**config.mk**
```make
export PLATFORM = ihp-sg13g2
export DESIGN_NAME = multi_counter_display
export DESIGN_NICKNAME = d
export VERILOG_FILES = /design/src/rtl/seg_disp_pkg.sv /design/src/rtl/digit_counter.sv /design/src/rtl/multi_counter_display.sv
export SDC_FILE = /design/constraint.sdc
export NUM_CORES = 1
export LEC_CHECK = 0
export ABC_CLOCK_PERIOD_IN_PS = 4450
export BUFFER_PORTS_ARGS = -buffer_cell sg13g2_buf_2
export CORE_ASPECT_RATIO = 0.7
export CORE_MARGIN = 20
export CORE_UTILIZATION = 64
export CTS_BUF_LIST = sg13g2_buf_16
export DETAILED_ROUTE_END_ITERATION = 8
export HOLD_SLACK_MARGIN = 0.03
export MAX_ROUTING_LAYER = Metal4
export PLACE_DENSITY = 0.88
export SYNTH_ARGS = -nofsm -noshare
export SYNTH_HDL_FRONTEND = slang
export SYNTH_SLANG_ARGS = --single-unit
```
**constraint.sdc**
```tcl
create_clock -name clk -period 4.45 [get_ports clk]
set_input_delay 0.2225 -clock clk [delete_from_list [all_inputs] [get_ports clk]]
set_output_delay 0.2225 -clock clk [all_outputs]
set_load 0.02 [all_outputs]
```
**src/rtl/seg_disp_pkg.sv**
```systemverilog
// Shared types, 7-segment glyph decode and timing helpers for the
// multiplexed counter display.
package seg_disp_pkg;

  typedef enum logic {
    MODE_HEX = 1'b0,
    MODE_DEC = 1'b1
  } mode_e;

  localparam logic [6:0] BLANK_SEG = 7'h7F;

  // Active-low segments, bit0 = A ... bit6 = G; lowercase glyphs for b and d.
  function automatic logic [6:0] seg7_decode(input logic [3:0] nib);
    logic [6:0] seg;
    case (nib)
      4'h0: seg = 7'h40;
      4'h1: seg = 7'h79;
      4'h2: seg = 7'h24;
      4'h3: seg = 7'h30;
      4'h4: seg = 7'h19;
      4'h5: seg = 7'h12;
      4'h6: seg = 7'h02;
      4'h7: seg = 7'h78;
      4'h8: seg = 7'h00;
      4'h9: seg = 7'h10;
      4'hA: seg = 7'h08;
      4'hB: seg = 7'h03;
      4'hC: seg = 7'h46;
      4'hD: seg = 7'h21;
      4'hE: seg = 7'h06;
      4'hF: seg = 7'h0E;
      default: seg = BLANK_SEG;
    endcase
    return seg;
  endfunction

  function automatic int unsigned refr_cycles(input int unsigned clk_per,
                                              input int unsigned refr_rate,
                                              input int unsigned num_seg);
    logic [63:0] cyc;
    cyc = 64'd1_000_000_000 / (64'(clk_per) * 64'(refr_rate) * 64'(num_seg));
    return (cyc == 64'd0) ? 32'd1 : cyc[31:0];
  endfunction

  function automatic int unsigned scroll_cycles(input int unsigned clk_per,
                                                input int unsigned scroll_ms);
    logic [63:0] cyc;
    cyc = (64'(scroll_ms) * 64'd1_000_000) / 64'(clk_per);
    return (cyc == 64'd0) ? 32'd1 : cyc[31:0];
  endfunction

endpackage

```
**src/rtl/digit_counter.sv**
```systemverilog
// One display channel: NUM_SEGMENTS-nibble HEX/BCD up/down counter with
// clear, clear-on-mode-change and a sticky wrap flag.
module digit_counter
  import seg_disp_pkg::*;
#(
  parameter int NUM_SEGMENTS = 8
) (
  input  logic                      clk,
  input  logic                      reset,
  input  logic                      inc,
  input  logic                      dec,
  input  logic                      clr,
  input  logic                      mode_dec,
  output logic [4*NUM_SEGMENTS-1:0] value,
  output logic                      ovf
);

  localparam int W = 4 * NUM_SEGMENTS;

  logic [W-1:0] value_q, value_d;
  logic         ovf_q, ovf_d;
  mode_e        mode_q, mode_d;
  logic [W-1:0] inc_val_s, dec_val_s;
  logic         inc_wrap_s, dec_wrap_s;
  logic [3:0]   max_nib_s;

  // Ripple carry/borrow per digit; HEX is the same chain with digit limit F.
  always_comb begin
    max_nib_s  = (mode_q == MODE_DEC) ? 4'd9 : 4'hF;
    inc_val_s  = value_q;
    dec_val_s  = value_q;
    inc_wrap_s = 1'b1;
    dec_wrap_s = 1'b1;
    for (int i = 0; i < NUM_SEGMENTS; i++) begin
      if (inc_wrap_s) begin
        if (value_q[4*i +: 4] == max_nib_s) begin
          inc_val_s[4*i +: 4] = 4'd0;
        end else begin
          inc_val_s[4*i +: 4] = value_q[4*i +: 4] + 4'd1;
          inc_wrap_s          = 1'b0;
        end
      end else begin
        inc_val_s[4*i +: 4] = value_q[4*i +: 4];
      end
      if (dec_wrap_s) begin
        if (value_q[4*i +: 4] == 4'd0) begin
          dec_val_s[4*i +: 4] = max_nib_s;
        end else begin
          dec_val_s[4*i +: 4] = value_q[4*i +: 4] - 4'd1;
          dec_wrap_s          = 1'b0;
        end
      end else begin
        dec_val_s[4*i +: 4] = value_q[4*i +: 4];
      end
    end
  end

  // Command priority: mode change, clear, inc+dec cancel, inc, dec.
  always_comb begin
    value_d = value_q;
    ovf_d   = ovf_q;
    mode_d  = mode_e'(mode_dec);
    if (mode_d != mode_q) begin
      value_d = {W{1'b0}};
    end else if (clr) begin
      value_d = {W{1'b0}};
      ovf_d   = 1'b0;
    end else if (inc && dec) begin
      value_d = value_q;
    end else if (inc) begin
      value_d = inc_val_s;
      ovf_d   = ovf_q | inc_wrap_s;
    end else if (dec) begin
      value_d = dec_val_s;
      ovf_d   = ovf_q | dec_wrap_s;
    end else begin
      value_d = value_q;
    end
  end

  // State registers; mode copy loads the live input so reset causes no spurious clear.
  always_ff @(posedge clk) begin
    if (reset) begin
      value_q <= {W{1'b0}};
      ovf_q   <= 1'b0;
      mode_q  <= mode_e'(mode_dec);
    end else begin
      value_q <= value_d;
      ovf_q   <= ovf_d;
      mode_q  <= mode_d;
    end
  end

  assign value = value_q;
  assign ovf   = ovf_q;

endmodule

```
**src/rtl/multi_counter_display.sv**
```systemverilog
// N-channel counter bank multiplexed onto one 7-segment display, with manual
// paging and timed auto-scroll between channels.
module multi_counter_display
  import seg_disp_pkg::*;
#(
  parameter int NUM_CH       = 4,
  parameter int NUM_SEGMENTS = 8,
  parameter int CLK_PER      = 10,
  parameter int REFR_RATE    = 1000,
  parameter int SCROLL_MS    = 1000,
  parameter int BLANK_LZ     = 1
) (
  input  logic                                          clk,
  input  logic                                          reset,
  input  logic [NUM_CH-1:0]                             inc,
  input  logic [NUM_CH-1:0]                             dec,
  input  logic [NUM_CH-1:0]                             clr,
  input  logic [NUM_CH-1:0]                             mode_dec,
  input  logic                                          page_next,
  input  logic                                          auto_scroll,
  output logic [NUM_SEGMENTS-1:0]                       anode,
  output logic [7:0]                                    cathode,
  output logic [((NUM_CH > 1) ? $clog2(NUM_CH) : 1)-1:0] cur_ch,
  output logic [NUM_CH-1:0]                             ovf
);

  localparam int          CH_W       = (NUM_CH > 1) ? $clog2(NUM_CH) : 1;
  localparam int          IDX_W      = (NUM_SEGMENTS > 1) ? $clog2(NUM_SEGMENTS) : 1;
  localparam int unsigned REFR_CYC   = refr_cycles(CLK_PER, REFR_RATE, NUM_SEGMENTS);
  localparam int unsigned SCROLL_CYC = scroll_cycles(CLK_PER, SCROLL_MS);
  localparam int          RT_W       = $clog2(REFR_CYC + 1);
  localparam int          ST_W       = $clog2(SCROLL_CYC + 1);
  localparam int          W          = 4 * NUM_SEGMENTS;

  logic [W-1:0]            values_s [NUM_CH];
  logic [RT_W-1:0]         refr_q, refr_d;
  logic [IDX_W-1:0]        idx_q, idx_d;
  logic [ST_W-1:0]         scroll_q, scroll_d;
  logic [CH_W-1:0]         cur_ch_q, cur_ch_d;
  logic [NUM_SEGMENTS-1:0] anode_q, anode_d;
  logic [7:0]              cathode_q, cathode_d;
  logic                    scroll_exp_s, advance_s;
  logic [W-1:0]            sel_s, upper_s;
  logic [3:0]              nib_s;
  logic                    lz_blank_s;

  for (genvar g = 0; g < NUM_CH; g++) begin : g_ch
    digit_counter #(.NUM_SEGMENTS(NUM_SEGMENTS)) u_cnt (
      .clk      (clk),
      .reset    (reset),
      .inc      (inc[g]),
      .dec      (dec[g]),
      .clr      (clr[g]),
      .mode_dec (mode_dec[g]),
      .value    (values_s[g]),
      .ovf      (ovf[g])
    );
  end

  // Refresh/scroll timers, channel select and next display frame.
  always_comb begin
    refr_d = refr_q;
    idx_d  = idx_q;
    if (refr_q == RT_W'(REFR_CYC - 1)) begin
      refr_d = {RT_W{1'b0}};
      idx_d  = (idx_q == IDX_W'(NUM_SEGMENTS - 1)) ? {IDX_W{1'b0}} : idx_q + IDX_W'(1);
    end else begin
      refr_d = refr_q + RT_W'(1);
    end

    scroll_exp_s = auto_scroll && (scroll_q == ST_W'(SCROLL_CYC - 1));
    advance_s    = page_next || scroll_exp_s;
    if (!auto_scroll || advance_s) begin
      scroll_d = {ST_W{1'b0}};
    end else begin
      scroll_d = scroll_q + ST_W'(1);
    end

    cur_ch_d = cur_ch_q;
    if (advance_s) begin
      cur_ch_d = (cur_ch_q == CH_W'(NUM_CH - 1)) ? {CH_W{1'b0}} : cur_ch_q + CH_W'(1);
    end else begin
      cur_ch_d = cur_ch_q;
    end

    // A digit is a leading zero when it and everything above it is zero.
    sel_s      = values_s[cur_ch_q];
    nib_s      = sel_s[4*idx_q +: 4];
    upper_s    = sel_s >> (4 * idx_q);
    lz_blank_s = (BLANK_LZ != 0) && (idx_q != {IDX_W{1'b0}}) && (upper_s == {W{1'b0}});

    anode_d        = ~(NUM_SEGMENTS'(1) << idx_q);
    cathode_d[7]   = (int'(idx_q) == int'(cur_ch_q)) ? 1'b0 : 1'b1;
    cathode_d[6:0] = lz_blank_s ? BLANK_SEG : seg7_decode(nib_s);
  end

  // Timer, channel and output registers.
  always_ff @(posedge clk) begin
    if (reset) begin
      refr_q    <= {RT_W{1'b0}};
      idx_q     <= {IDX_W{1'b0}};
      scroll_q  <= {ST_W{1'b0}};
      cur_ch_q  <= {CH_W{1'b0}};
      anode_q   <= {NUM_SEGMENTS{1'b1}};
      cathode_q <= 8'hFF;
    end else begin
      refr_q    <= refr_d;
      idx_q     <= idx_d;
      scroll_q  <= scroll_d;
      cur_ch_q  <= cur_ch_d;
      anode_q   <= anode_d;
      cathode_q <= cathode_d;
    end
  end

  assign anode   = anode_q;
  assign cathode = cathode_q;
  assign cur_ch  = cur_ch_q;

endmodule

```
**ihp-sg13g2_excerpts/config.mk**
```make
# Excerpt of ihp-sg13g2/config.mk
# The design's config.mk overrides what is set with ?=.
export DONT_USE_CELLS += \
sg13g2_lgcp_1 \
sg13g2_sighold \
sg13g2_slgcp_1 \
sg13g2_dfrbp_2
export MIN_ROUTING_LAYER    ?= Metal2
export MAX_ROUTING_LAYER    ?= Metal5
```
**ihp-sg13g2_excerpts/tech.lef**
```lef
# Excerpt of ihp-sg13g2/lef/sg13g2_tech.lef
LAYER Metal1
  TYPE ROUTING ;
  DIRECTION HORIZONTAL ;
  PITCH 0.42 ;
  WIDTH 0.16 ;
END Metal1
LAYER Metal2
  TYPE ROUTING ;
  DIRECTION VERTICAL ;
  PITCH 0.48 ;
  WIDTH 0.20 ;
END Metal2
LAYER Metal3
  TYPE ROUTING ;
  DIRECTION HORIZONTAL ;
  PITCH 0.42 ;
  WIDTH 0.20 ;
END Metal3
LAYER Metal4
  TYPE ROUTING ;
  DIRECTION VERTICAL ;
  PITCH 0.48 ;
  WIDTH 0.20 ;
END Metal4
LAYER Metal5
  TYPE ROUTING ;
  DIRECTION HORIZONTAL ;
  PITCH 0.42 ;
  WIDTH 0.20 ;
END Metal5
# Excerpt of ihp-sg13g2/lef/sg13g2_stdcell.lef
SITE CoreSite
  CLASS CORE ;
  SIZE 0.48 BY 3.78 ;
END CoreSite
```
**ihp-sg13g2_excerpts/setRC.tcl**
```tcl
# Excerpt of ihp-sg13g2/setRC.tcl
# kohm/um and pF/um, for estimates until the routed wires are extracted.
set_layer_rc -layer Metal2 -resistance 2.53519E-03 -capacitance 1.69121E-04
set_layer_rc -layer Metal3 -resistance 1.54329E-03 -capacitance 1.82832E-04
set_layer_rc -layer Metal4 -resistance 6.31424E-04 -capacitance 1.66454E-04
set_layer_rc -layer Metal5 -resistance 6.84051E-04 -capacitance 8.57431E-05
set_wire_rc -signal -resistance 2.07259E-03 -capacitance 1.73072E-04
set_wire_rc -clock -resistance 2.48603E-03 -capacitance 1.44812E-04
```
**ihp-sg13g2_excerpts/cells.lib**
```liberty
/* An excerpt, not the whole library; the values are those that the flow read. It holds, for a
   selection of cell families, the type with the most instances after synthesis of run 1. It also
   covers part of the worst setup path after layout of run 1. Delay tables are given for some arcs
   of that path, cut to the rows and columns near its slews and loads. Other cells, attributes and
   tables are omitted. */
/* ihp-sg13g2/lib/sg13g2_stdcell_typ_1p20V_25C.lib */
library (sg13g2_stdcell_typ_1p20V_25C) {
  delay_model : table_lookup;
  capacitive_load_unit (1,pf);
  leakage_power_unit : "1pW";
  time_unit : "1ns";
  voltage_unit : "1V";
  nom_temperature : 25;
  nom_voltage : 1.2;
  operating_conditions (sg13g2_stdcell_typ_1p20V_25C) {
    process : 1;
    temperature : 25;
    voltage : 1.2;
  }
  lu_table_template (TIMING_DELAY_7x7ds1) {
    variable_1 : input_net_transition;
    variable_2 : total_output_net_capacitance;
  }
  cell (sg13g2_buf_1) {
    area : 7.2576;
    cell_leakage_power : 110.317;
    pin (X) {
      direction : "output";
      function : "A";
      timing () {
        related_pin : "A";
        timing_sense : positive_unate;
        timing_type : combinational;
        cell_rise (TIMING_DELAY_7x7ds1) {
          index_1 ("0.0186, 0.0966, 0.174, 0.3294");
          index_2 ("0.039, 0.0648, 0.108");
          values ( \
            "0.158891, 0.230819, 0.350969", \
            "0.192875, 0.26469, 0.385024", \
            "0.214343, 0.286279, 0.406452", \
            "0.246186, 0.317797, 0.437829" \
          );
        }
      }
    }
    pin (A) {
      direction : "input";
      capacitance : 0.00226339;
    }
  }
  cell (sg13g2_dfrbpq_1) {
    area : 48.9888;
    cell_leakage_power : 510.516;
    pin (Q) {
      direction : "output";
      function : "IQ";
      timing () {
        related_pin : "CLK";
        timing_sense : non_unate;
        timing_type : rising_edge;
        cell_rise (TIMING_DELAY_7x7ds1) {
          index_1 ("0.0186, 0.0966");
          index_2 ("0.0234, 0.039, 0.0648");
          values ( \
            "0.221556, 0.264872, 0.336742", \
            "0.259702, 0.303134, 0.374646" \
          );
        }
      }
    }
    pin (CLK) {
      direction : "input";
      capacitance : 0.00276968;
    }
    pin (D) {
      direction : "input";
      capacitance : 0.00141962;
    }
    pin (RESET_B) {
      direction : "input";
      capacitance : 0.00508666;
    }
    ff (IQ,IQN) {
      clear : "RESET_B'";
      clocked_on : "CLK";
      next_state : "D";
    }
  }
  cell (sg13g2_nand2_1) {
    area : 7.2576;
    pin (Y) {
      direction : "output";
      function : "!(A*B)";
      timing () {
        related_pin : "B";
        timing_sense : negative_unate;
        timing_type : combinational;
        cell_fall (TIMING_DELAY_7x7ds1) {
          index_1 ("0.0186, 0.0966");
          index_2 ("0.001, 0.0234, 0.039");
          values ( \
            "0.0350609, 0.128175, 0.191859", \
            "0.0596944, 0.16506, 0.229528" \
          );
        }
      }
    }
    pin (A) {
      direction : "input";
      capacitance : 0.00288593;
    }
    pin (B) {
      direction : "input";
      capacitance : 0.00297812;
    }
  }
  cell (sg13g2_nor2_1) {
    area : 7.2576;
    cell_leakage_power : 82.9235;
    pin (Y) {
      direction : "output";
      function : "!(A+B)";
    }
    pin (A) {
      direction : "input";
      capacitance : 0.00304068;
    }
    pin (B) {
      direction : "input";
      capacitance : 0.00291906;
    }
  }
  cell (sg13g2_nor3_1) {
    area : 9.072;
    pin (Y) {
      direction : "output";
      function : "!(A+B+C)";
      timing () {
        related_pin : "C";
        timing_sense : negative_unate;
        timing_type : combinational;
        cell_rise (TIMING_DELAY_7x7ds1) {
          index_1 ("0.0186, 0.0966");
          index_2 ("0.001, 0.0234");
          values ( \
            "0.05497, 0.255903", \
            "0.079928, 0.28532" \
          );
        }
      }
    }
    pin (A) {
      direction : "input";
      capacitance : 0.00301098;
    }
    pin (B) {
      direction : "input";
      capacitance : 0.00302226;
    }
    pin (C) {
      direction : "input";
      capacitance : 0.00289876;
    }
  }
  cell (sg13g2_o21ai_1) {
    area : 9.072;
    cell_leakage_power : 126.64;
    pin (Y) {
      direction : "output";
      function : "!((A1+A2)*B1)";
    }
    pin (A1) {
      direction : "input";
      capacitance : 0.00337155;
    }
    pin (A2) {
      direction : "input";
      capacitance : 0.0033406;
    }
    pin (B1) {
      direction : "input";
      capacitance : 0.00320963;
    }
  }
}
```
---- Use of the excerpt's cells after synthesis of run 1 ----
instances and area
  library cell      number  area of all instances (sq um)
  nor2_1            236     1712.8
  buf_1             201     1458.8
  dfrbpq_1          198     9699.8
  o21ai_1           197     1787.2
  nand2_1           165     1197.5
  nor3_1            65      589.7
  other types (32)  1130    13132.7
  all cells         2192    29578.5

---- Cell delays on the worst setup path of the routed design of run 1 ----
With extracted wires. A load is pins plus wire; the timer also models wire resistance, so a delay can differ from the table's value at that load.
start of the path
  kind .................................... register -> register
  clock arrival at the launching flip-flop .. 0.2945 ns
arc by arc
  library cell  pins      transitions   wire delay to the input (ns)  input transition (ns)  load (pF)  cell delay (ns)
  dfrbpq_1      CLK -> Q  rise -> rise  0.0000                        0.0227                 0.0284     0.2371
  buf_1         A -> X    rise -> rise  0.0004                        0.1207                 0.0574     0.2502
  buf_1         A -> X    rise -> rise  0.0010                        0.2381                 0.0670     0.3050
  buf_1         A -> X    rise -> rise  0.0010                        0.2768                 0.0753     0.3356
  buf_1         A -> X    rise -> rise  0.0012                        0.3100                 0.0619     0.3044
  mux4_1        S1 -> X   rise -> fall  0.0014                        0.2567                 0.0050     0.1935
  mux2_1        A0 -> X   fall -> fall  0.0001                        0.0462                 0.0072     0.1290
  nor3_1        C -> Y    fall -> rise  0.0001                        0.0460                 0.0083     0.1300
  or4_1         B -> X    rise -> rise  0.0001                        0.1459                 0.0166     0.1744
  buf_1         A -> X    rise -> rise  0.0002                        0.0786                 0.0394     0.1859
  mux2_1        S -> X    rise -> fall  0.0004                        0.1655                 0.0059     0.2054
  a22oi_1       B1 -> Y   fall -> rise  0.0001                        0.0437                 0.0040     0.0848
  nand2_1       B -> Y    rise -> fall  0.0000                        0.0787                 0.0025     0.0609
end of the path
  data arrival time ....................... 2.8969 ns
  data required time ...................... 4.6180 ns
  setup slack ............................. 1.7212 ns

==> impl_results.md, run 1 <==
* Worst setup margin at 1.721 ns
* Min-delay src: clr[2]
* Count leader, synth: nor2_1
* Ratio of cells with drive above 1 in the final layout at 0.04654
* TritonCTS buffer count at 49
* Top area cells in the synthesized netlist: dfrbpq_1, o21ai_1, nor2_1, a21oi_1, buf_1
* Max Cap Viol at 0
* Port bufs at 41
* Ys flop type: dfrbpq_1
* CTS tree: built
* FF+latch count, synth at ~200
* Reg clk slew, reported paths at 0.02 ns
* # rows at 46
* Area of the multi-input gates at 16540 sq um
* Final min period at ~2.7 ns
* Clock Latency Late Sink at 0.30 ns
* Antenna violations before repair at 0
* Largest net degree at the start of global routing at 17
* Xor and xnor area share after synthesis at 0.04564
* Worst setup startpoint: cur_ch[0]
* CP Max Fanout at 8
* Gr ovfl total at 0
* Static leakage at 0.9736 uW
* # IOs at 42
* DRC Markers at 0
* Hold Crit Class: input port to flip-flop
* Critical Path AT at ~2.9 ns
* Post-synthesis compound-gate area fraction at 0.1546
* DP HPWL at 49.54 mm
* Worst setup SP type: flip-flop
* Vias in the first global route at 15327
* Post-synthesis simple-gate area fraction at 0.2800
* Largest family of logic cells by synthesized area: simple AND/OR/NAND/NOR gates
* CTS resizes at 0
* Critical Path RT at 4.62 ns
* Syn Area/Cell at 13.49 sq um
* Top cell type's share of synthesized area at 0.3279
* Area growth syn-to-layout at 8.618%
* Detailed router's first-iteration violation count at 1551
* Mux share of post-synthesis cell area at 0.07901
* Area leader, netlist: dfrbpq_1
* Hold Path Stages at 2
* Clk sink count at 198
* CTS Buffer Depth at 3
* Post-synthesis sequential area ratio at 0.3279
* Metal4 routed WL at 5.969 mm
* Fillers at 2001
* Vias at between 15000 and 20000
* WL/cell at approximately 28 microns
* Yosys warning total at 1
* Clk root buf: buf_16
* Max transition margin at 0.7762
* Cells on worst reg2reg path at 12
* Post-Synthesis Cell Area at 29580 sq um
* Post-synth top cells: nor2_1, buf_1, dfrbpq_1, o21ai_1, a21oi_1
* Peak supply drop at 4.485 mV
* Antenna Cells at 0
* Final Non-Filler Cells at between 2000 and 2500
* Post-route setup TNS at 0 ns
* CP Capture Type: flip-flop
* Peak Freq at 366.5 MHz
* PwrDens at around 160 nW/um^2
* FF+latch area at 9700 sq um
* H-tree levels at 5
* ANT nets after route at 0
* Final Max Tran Viols at 0
* Fin nets at 2358
* Core area at 44570 sq um
* Pre-CTS WS at 1.836 ns
* Setup bufs post-CTS at 0
* RR Startpoint: cur_ch[0]
* First-pass GRT wire length at about 100 mm
* Die height at around 220 microns
* Failing checks: max-fanout violations
* Worst Max-Slew Pin Slew at 0.5611 ns
* Clock skew at 0.007716 ns
* Run status: finished with violations
* Gpl congestion at approximately 0.7
* DIE AREA at 65290 sq um
* Post-synth cell types at 38
* Metal2 WL at 29.56 mm
* Drt pass-1 iters at 5
* Max-fanout violation count at 1
* WS Path Type: flip-flop to flip-flop
* # Taps at 0
* Starting Density at 0.6637
* DR top layer: Metal4
* Gr usage total at 0.1790
* Design Power at 5234 uW
* Cells after synthesis at 2192
* DR vias/cell at between 6 and 7
* RSZ-0062 raised after global routing: no
* Final Setup Violations at 0
* Die extent in x at 297.0 microns
* Fin. Hold Viols at 0
* Placed Instances at 2283
* Metal3 Routed Length at 30.14 mm
* WL final at roughly 66 mm
* Tcrit/Tclk final at 0.6132
cell type report:
cell class / instances / share of cell area
tie: 198 / 0.04473
clock inverter: 6 / 0.001016
multi-input combinational: 1579 / 0.5149
inverter: 104 / 0.01785
sequential: 198 / 0.3019
timing repair buffer: 208 / 0.05043
clock buffer: 49 / 0.06918
repair_timing:
item,in CTS,in global routing
endpoints found under the setup margin,0,0
hold buffers,4,0
hold endpoints to repair,4,0
routing by layer:
layer | up-vias | track usage
Metal1 | 7727 | -
Metal2 | 7589 | 0.3068
Metal3 | 1063 | 0.2120
Metal5 | - | -
Metal4 | 0 | 0.008551
worst max-delay path: stages, from the launching register on:
cell and delay, ns:
dfrbpq_1 0.24, buf_1 0.25, buf_1 0.30, buf_1 0.34
buf_1 0.30, mux4_1 0.19, mux2_1 0.13, nor3_1 0.13
or4_1 0.17, buf_1 0.19, mux2_1 0.21, a22oi_1 0.08
nand2_1 0.06
flip-flops by register name (all words and copies together) (netlist names), 3 cells and up:
name / cells
idx_q: 3
g_ch.u_cnt.value: 128
scroll_q: 27
anode: 8
cathode: 8
g_ch.u_cnt.ovf: 4
g_ch.u_cnt.mode_q: 4
refr_q: 14
power breakdown:
part           internal (uW)  switching [uW]  total [uW]
sequential              2440            28.6        2470
combinational            210             297         507
clock                   1600             660        2260
total                   4250             985        5230
worst paths after layout:
kind | endpoint | slack [ns]
worst max-delay path | cathode[0] | 1.72
worst min-delay path | g_ch[2].u_cnt.ovf | 0.1
worst max register to register | cathode[0] | 1.72
worst min register to register | refr_q[0] | 0.30
per-stage QoR:
step | cell area (sq um) | hold WS [ns] | utilization
6_report | 32130 | 0.09748 | 0.7209
5_1_grt | 32130 | 0.08039 | 0.7209
4_1_cts | 32130 | 0.06578 | 0.7209
3_5_place_dp | 29810 | 0.2897 | 0.6688
3_3_place_gp | 29810 | 0.2818 | 0.6688
2_1_floorplan | 31010 | 0.2547 | -
cell families after synthesis:
logic type                Yosys count
AOI/OAI and AO/OA                 466
DFF                               198
muxes                              87
xor gates and xnor gates           93
other                               1
buffers and inverters             414
and+or+nand+nor                   933
placed cells by master, fill, tap and decap left out, types with 3 or more instances in the layout:
| cell | n |
|---|---|
| xnor2_1 | 50 |
| nand2b_1 | 68 |
| a221oi_1 | 38 |
| or2_1 | 54 |
| nor2_1 | 236 |
| buf_1 | 163 |
| mux2_1 | 49 |
| buf_2 | 41 |
| buf_16 | 49 |
| nand4_1 | 26 |
| nand3b_1 | 18 |
| inv_2 | 4 |
| o21ai_1 | 197 |
| nor4_1 | 56 |
| a22oi_1 | 45 |
| and4_1 | 14 |
| nor2b_1 | 36 |
| nor3_1 | 65 |
| dlygate4sd3_1 | 4 |
| tiehi | 198 |
| nor2_2 | 4 |
| or4_1 | 4 |
| xor2_1 | 43 |
| and2_1 | 62 |
| nor4_2 | 3 |
| inv_1 | 106 |
| a21oi_1 | 171 |
| a21o_1 | 13 |
| dfrbpq_1 | 198 |
| mux4_1 | 38 |
| nand3_1 | 74 |
| and3_1 | 21 |
| nor3_2 | 4 |
| or3_1 | 21 |
| nand2_1 | 165 |
(Power assumes the default switching activity.)
==> run 2: changes to the inputs <==
--- a/config.mk
+++ b/config.mk
@@ -5,16 +5,16 @@
 export SDC_FILE = /design/constraint.sdc
 export NUM_CORES = 1
 export LEC_CHECK = 0
-export ABC_CLOCK_PERIOD_IN_PS = 4450
+export ABC_CLOCK_PERIOD_IN_PS = 2210
 export BUFFER_PORTS_ARGS = -buffer_cell sg13g2_buf_2
 export CORE_ASPECT_RATIO = 0.7
 export CORE_MARGIN = 20
-export CORE_UTILIZATION = 64
+export CORE_UTILIZATION = 58
 export CTS_BUF_LIST = sg13g2_buf_16
 export DETAILED_ROUTE_END_ITERATION = 8
 export HOLD_SLACK_MARGIN = 0.03
 export MAX_ROUTING_LAYER = Metal4
-export PLACE_DENSITY = 0.88
+export PLACE_DENSITY = 0.84
 export SYNTH_ARGS = -nofsm -noshare
 export SYNTH_HDL_FRONTEND = slang
 export SYNTH_SLANG_ARGS = --single-unit
==> constraint.sdc (replaced) <==
create_clock -name clk -period 2.21 [get_ports clk]
set_input_delay 0.1105 -clock clk [delete_from_list [all_inputs] [get_ports clk]]
set_output_delay 0.1105 -clock clk [all_outputs]
set_load 0.02 [all_outputs]
==> run 2 against run 1 <==
  * The flow still finishes with violations (max-fanout violations)
  * Power rose by 100%
  * Clock skew rose by 0.0017 ns
  * Count of clock-buffer cells in the layout stayed put
  * Largest power group unchanged
==> impl_results.md, run 2 (synthesis results as in run 1) <==
* Clock Latency Late Sink at 0.30 ns
* Worst hold slack at 0.06236 ns
* TritonCTS buffer count at 49
* Gr ovfl total at 0
* Final Max Tran Viols at 0
* Final Cell Area at 32380 sq um
* ANT nets after route at 0
* H-tree levels at 5
* Max reg flops at 128
* Fin. Hold Viols at 0
* Design Power at 10570 uW
* Final Setup Violations at 0
* WS Path Type: flip-flop to flip-flop
* Vias in the first global route at between 15000 and 20000
* Part of the power in the clock network at 0.433
* Hold Crit Class: input port to flip-flop
* Starting Density at 0.5920
* DP HPWL at 50.17 mm
* CTS Buffer Depth at 3
* Die height at about 230 microns
* Ratio of cells with drive above 1 in the final layout at 0.05027
* Run status: finished with violations
* WL/cell at 27.18 microns
* Tcrit/Tclk final at 0.9003
* Peak Freq at 502.6 MHz
* Post-DP Area at ~30000 sq um
* Gr usage total at 0.1622
* Reg clk slew, reported paths at about 0.020 ns
* Post-route setup TNS at 0 ns
* Drt pass-1 iters at 5
* Max Cap Viol at 0
* Largest net degree at the start of global routing at 17
* Most frequent cells in the layout: nor2_1, dfrbpq_1, tiehi, o21ai_1, buf_1
* Setup bufs post-CTS at 0
* Area of the multi-input gates at 16540 sq um
* Worst setup SP type: flip-flop
* Clk root buf: buf_16
* Antenna violations before repair at 0
* Core area at approximately 50000 sq um
* CTS tree: built
* Fillers at 2464
* Switching part of the total at 0.1898
* Critical Path AT at 2.16 ns
* Detailed router's first-iteration violation count at approximately 1300
* RSZ-0062 raised after global routing: no
* Peak supply drop at 9.006 mV
* CP Capture Type: flip-flop
* Final Non-Filler Cells at 2367
* Commonest non-fill, non-tap cell in the layout: nor2_1
* Max transition margin at 0.7912
* # Taps at 0
* Critical Path RT at 2.38 ns
* Vias at between 15000 and 20000
* # rows at ~50
* Final min period at just under 2 ns
* WL final at 64.34 mm
* Fin nets at 2383
* Die extent in x at between 300 and 400 microns
* DIE AREA at a little over 70000 sq um
* DR vias/cell at 6.783
* Static leakage at 1.286 uW
* Max-fanout violation count at 1
* FF+latch area at approximately 9700 sq um
* Sequential power share at 0.470
* Clk sink count at 198
* Worst Max-Slew Pin Slew at 0.5236 ns
* P_int at 8566 uW
* Clock skew at 0.009422 ns
* # IOs at 42
* Placed Instances at 2303
* Gpl congestion at roughly 0.7
* Antenna Cells at 0
* Comb power frac at 0.097
* PwrDens at 326.6 nW/um^2
* Psw at 2007 uW
* First-pass GRT wire length at 100.9 mm
* CTS resizes at 0
* Area growth syn-to-layout at 9.465%
* Failing checks: max-fanout violations
* Port bufs at 41
* CP Max Fanout at 8
* DRC Markers at 0
-- run 2: per-layer routing --
| layer | wire length, microns | up-vias | track usage |
|---|---|---|---|
| Metal5 | 0 | - | - |
| Metal4 | 4373 | 0 | 0.002952 |
| Metal3 | 31070 | 929 | 0.2012 |
| Metal2 | 28890 | 7366 | 0.2706 |
| Metal1 | - | 7760 | - |
-- run 2: stage by stage --
| step | setup WS [ns] | util |
|---|---|---|
| 6_report | 0.2204 | 0.6481 |
| 5_1_grt | 0.08257 | 0.6481 |
| 4_1_cts | 0.2933 | 0.6481 |
| 3_5_place_dp | 0.2877 | 0.6000 |
| 3_3_place_gp | 0.3740 | 0.6000 |
| 2_1_floorplan | 0.4864 | - |
-- run 2: final timing paths --
check / slack [ns] / cells past startpoint / endpoint / from
hold / removal: 0.06 / 4 / g_ch[1].u_cnt.ovf / clr[1]
setup reg to reg: 0.22 / 10 / cathode[3] / cur_ch[0]
setup / recovery: 0.22 / 10 / cathode[3] / cur_ch[0]
hold reg to reg: 0.29 / 1 / refr_q[0] / refr_q[0]
-- run 2: power groups by stage --
stage	clock network (uW)	logic, uW	registers [uW]
finish	4580	1030	4970
CTS	4600	993	4970
floorplan	0	840	4960
global placement	0	944	5000
detailed placement	0	972	5000
global route	4750	1100	4970
-- run 2: layout make-up --
class / count / area share
inverters: 104 / 0.01771
tie cells: 198 / 0.04438
clock inverters: 6 / 0.001009
flip-flops and latches: 198 / 0.2996
multi-input cells: 1579 / 0.5109
clock buffers: 49 / 0.06864
repair buffers: 233 / 0.05777
-- run 2: worst max-delay path, stage by stage (launching register included) --
cell and delay [ns]:
dfrbpq_1 0.21, buf_2 0.15, buf_1 0.16, buf_1 0.24, mux4_1 0.22, a22oi_1 0.13, nand3_1 0.10, o21ai_1 0.18
and2_1 0.23, mux4_1 0.19, nand2b_1 0.07
-- run 2: what timing repair did --
| item | CTS | global route |
|---|---|---|
| endpoints found under the hold margin | 9 | 0 |
| hold buffers | 9 | 0 |
| endpoints found under the setup margin | 0 | 0 |
==> run 3: changes to the inputs <==
--- a/config.mk
+++ b/config.mk
@@ -15,6 +15,7 @@
 export HOLD_SLACK_MARGIN = 0.03
 export MAX_ROUTING_LAYER = Metal4
 export PLACE_DENSITY = 0.84
+export REMOVE_ABC_BUFFERS = 1
 export SYNTH_ARGS = -nofsm -noshare
 export SYNTH_HDL_FRONTEND = slang
 export SYNTH_SLANG_ARGS = --single-unit
==> run 3 against run 2 <==
  * The run still ends with max-fanout violations unresolved
  * Core utilization is 0.15 points higher
  * Clock skew is 0.0021 ns lower
  * Final cell count is 0.21% higher
  * First-iteration DRC count is 5.1% lower
  * Sequential power hardly changed
  * Sequential cell count stayed put
==> impl_results.md, run 3 (synthesis results as in run 1) <==
* Post-DP Area at between 30000 and 40000 sq um
* Worst setup SP type: flip-flop
* Die extent in x at 309.9 microns
* Critical Path RT at 2.38 ns
* CP Capture Type: flip-flop
* # rows at a little under 50
* Hold Crit Class: input port to flip-flop
* Final Max Tran Viols at 0
* Antenna violations before repair at 0
* Routing usage on Metal3 at 0.1939
* Critical path's slowest cell: mux4_1
* Max transition margin at 0.7627
* DR vias/cell at between 6 and 7
* Clk root buf: buf_16
* Final Non-Filler Cells at between 2000 and 2500
* DP HPWL at just over 50 mm
* Run status: finished with violations
* Most used routing layer: Metal2
* Gpl congestion at 0.7308
* Worst r2r dst: cathode[3]
* Vias in the first global route at 15183
* Static leakage at 1.283 uW
* First-pass GRT wire length at 100.5 mm
* Port bufs at 41
* Clock skew at 0.007354 ns
* Clock Latency Late Sink at 0.30 ns
* # IOs at 42
* CP Max Fanout at 8
* Hold Path Stages at 2
* Grt Metal4 use at 0.005843
* TritonCTS buffer count at 49
* Final Cell Area at around 32000 sq um
* Max Cap Viol at 0
* Gr usage total at 0.1633
* Peak supply drop at slightly below 9 mV
* Starting Density at 0.5920
* Tcrit/Tclk final at 0.9542
* RR Startpoint: cur_ch[0]
* Antenna Cells at 0
* Worst hold slack at 0.09492 ns
* Detailed router's first-iteration violation count at between 1000 and 1500
* Critical Path AT at 2.28 ns
* DRC Markers at 0
* Final Setup Violations at 0
* Max-fanout violation count at 1
* Vias at roughly 16000
* Family with the most delay on the worst path: buffers and inverters
* CTS tree: built
* Fillers at 2469
* # Taps at 0
* PwrDens at 325.5 nW/um^2
* Area growth syn-to-layout at 9.722%
* Clk sink count at just under 200
* Drt pass-1 iters at 5
* RSZ-0062 raised after global routing: no
* Failing checks: max-fanout violations
* Buffers & Inverters on Critical Path at 4
* Min-delay src: reset
* Fin. Hold Viols at 0
* FF+latch area at 9702 sq um
* Global Route Metal2 Usage at 0.2809
* CTS Buffer Depth at 3
* WL final at ~65 mm
* Max incr delay on CP at 0.29 ns
* Most frequent cells in the layout: nor2_1, tiehi, o21ai_1, dfrbpq_1, buf_1
* DIE AREA at 70950 sq um
* CP most frequent cell: buf_1
* Fin nets at 2388
* Post-route setup TNS at 0 ns
* Max reg flops at 128
* ANT nets after route at 0
* Peak Freq at 474.2 MHz
* Die height at around 230 microns
* Pre-CTS WS at 0.01886 ns
* WHS Endpoint: idx_q[0]
* WL/cell at between 20 and 30 microns
* Reg2reg setup slack at 0.10 ns
* Placed Instances at 2304
* Worst setup margin at 0.1011 ns
* Ratio of cells with drive above 1 in the final layout at 0.05143
* Core area at between 40000 and 50000 sq um
* Worst path cell trace: buf_8 > buf_1 > buf_1 > mux4_1 > mux2_1 > nor2b_1 > or4_1 > buf_1 > mux4_1 > nand2b_1
* WS Path Type: flip-flop to flip-flop
* Area of the multi-input gates at roughly 17000 sq um
* H-tree levels at 5
* Commonest non-fill, non-tap cell in the layout: nor2_1
* Cells on worst reg2reg path at 10
* Final min period at 2.109 ns
* Worst Max-Slew Pin Slew at 0.5950 ns
* Gr ovfl total at 0
* Reg clk slew, reported paths at 0.02 ns
* Largest net degree at the start of global routing at 17
run 3: per-stage QoR:
stage                     utilization  power, uW
after floorplan                     -       5720
after global placement         0.6005       5947
after detailed placement       0.6007       5984
after CTS                      0.6487      10540
after global routing           0.6496      10810
final                          0.6496      10570
run 3: layer usage:
layer   up-vias  wire [microns]
Metal5        -               0
Metal4        0            5408
Metal3      995           29880
Metal2     7267           29320
Metal1     7801               -
run 3: repair_timing:
| item | in CTS | in global routing |
|---|---|---|
| hold buffers | 9 | 0 |
| setup buffers | 0 | 4 |
| endpoints found under the setup margin | 0 | 7 |
| hold endpoints to repair | 9 | 0 |
| gates resized for setup | 0 | 2 |
run 3: worst max-delay path by stage:
stage	startpoint	to	slack, ns	depth (start not counted)
5_1_grt	cur_ch[0]	cathode[0]	0.03	13
3_3_place_gp	cur_ch[0]	cathode[3]	0.26	9
4_1_cts	cur_ch[0]	cathode[3]	0.04	11
3_5_place_dp	cur_ch[0]	cathode[1]	0.02	11
2_1_floorplan	cur_ch[0]	cathode[3]	-0.56	7
6_report	cur_ch[0]	cathode[3]	0.10	10
run 3: power breakdown:
| part | switching, uW | internal [uW] | total [uW] |
|---|---|---|---|
| clock | 1340 | 3220 | 4560 |
| combinational | 585 | 439 | 1020 |
| sequential | 64.7 | 4910 | 4980 |
| total | 1990 | 8570 | 10600 |
run 3: area by class of cell:
class,count,area share
timing repair buffer,238,0.05993
clock inverter,6,0.001006
clock buffer,49,0.06848
multi-input combinational,1579,0.5097
tie,198,0.04428
sequential,198,0.2989
inverter,104,0.01767
run 3: worst register-to-register path: stages, from the launching register on:
cell and delay [ns]:
dfrbpq_2 0.25, buf_8 0.10, buf_1 0.18, buf_1 0.26, mux4_1 0.29, mux2_1 0.15, nor2b_1 0.09, or4_1 0.12
buf_1 0.19, mux4_1 0.28, nand2b_1 0.08
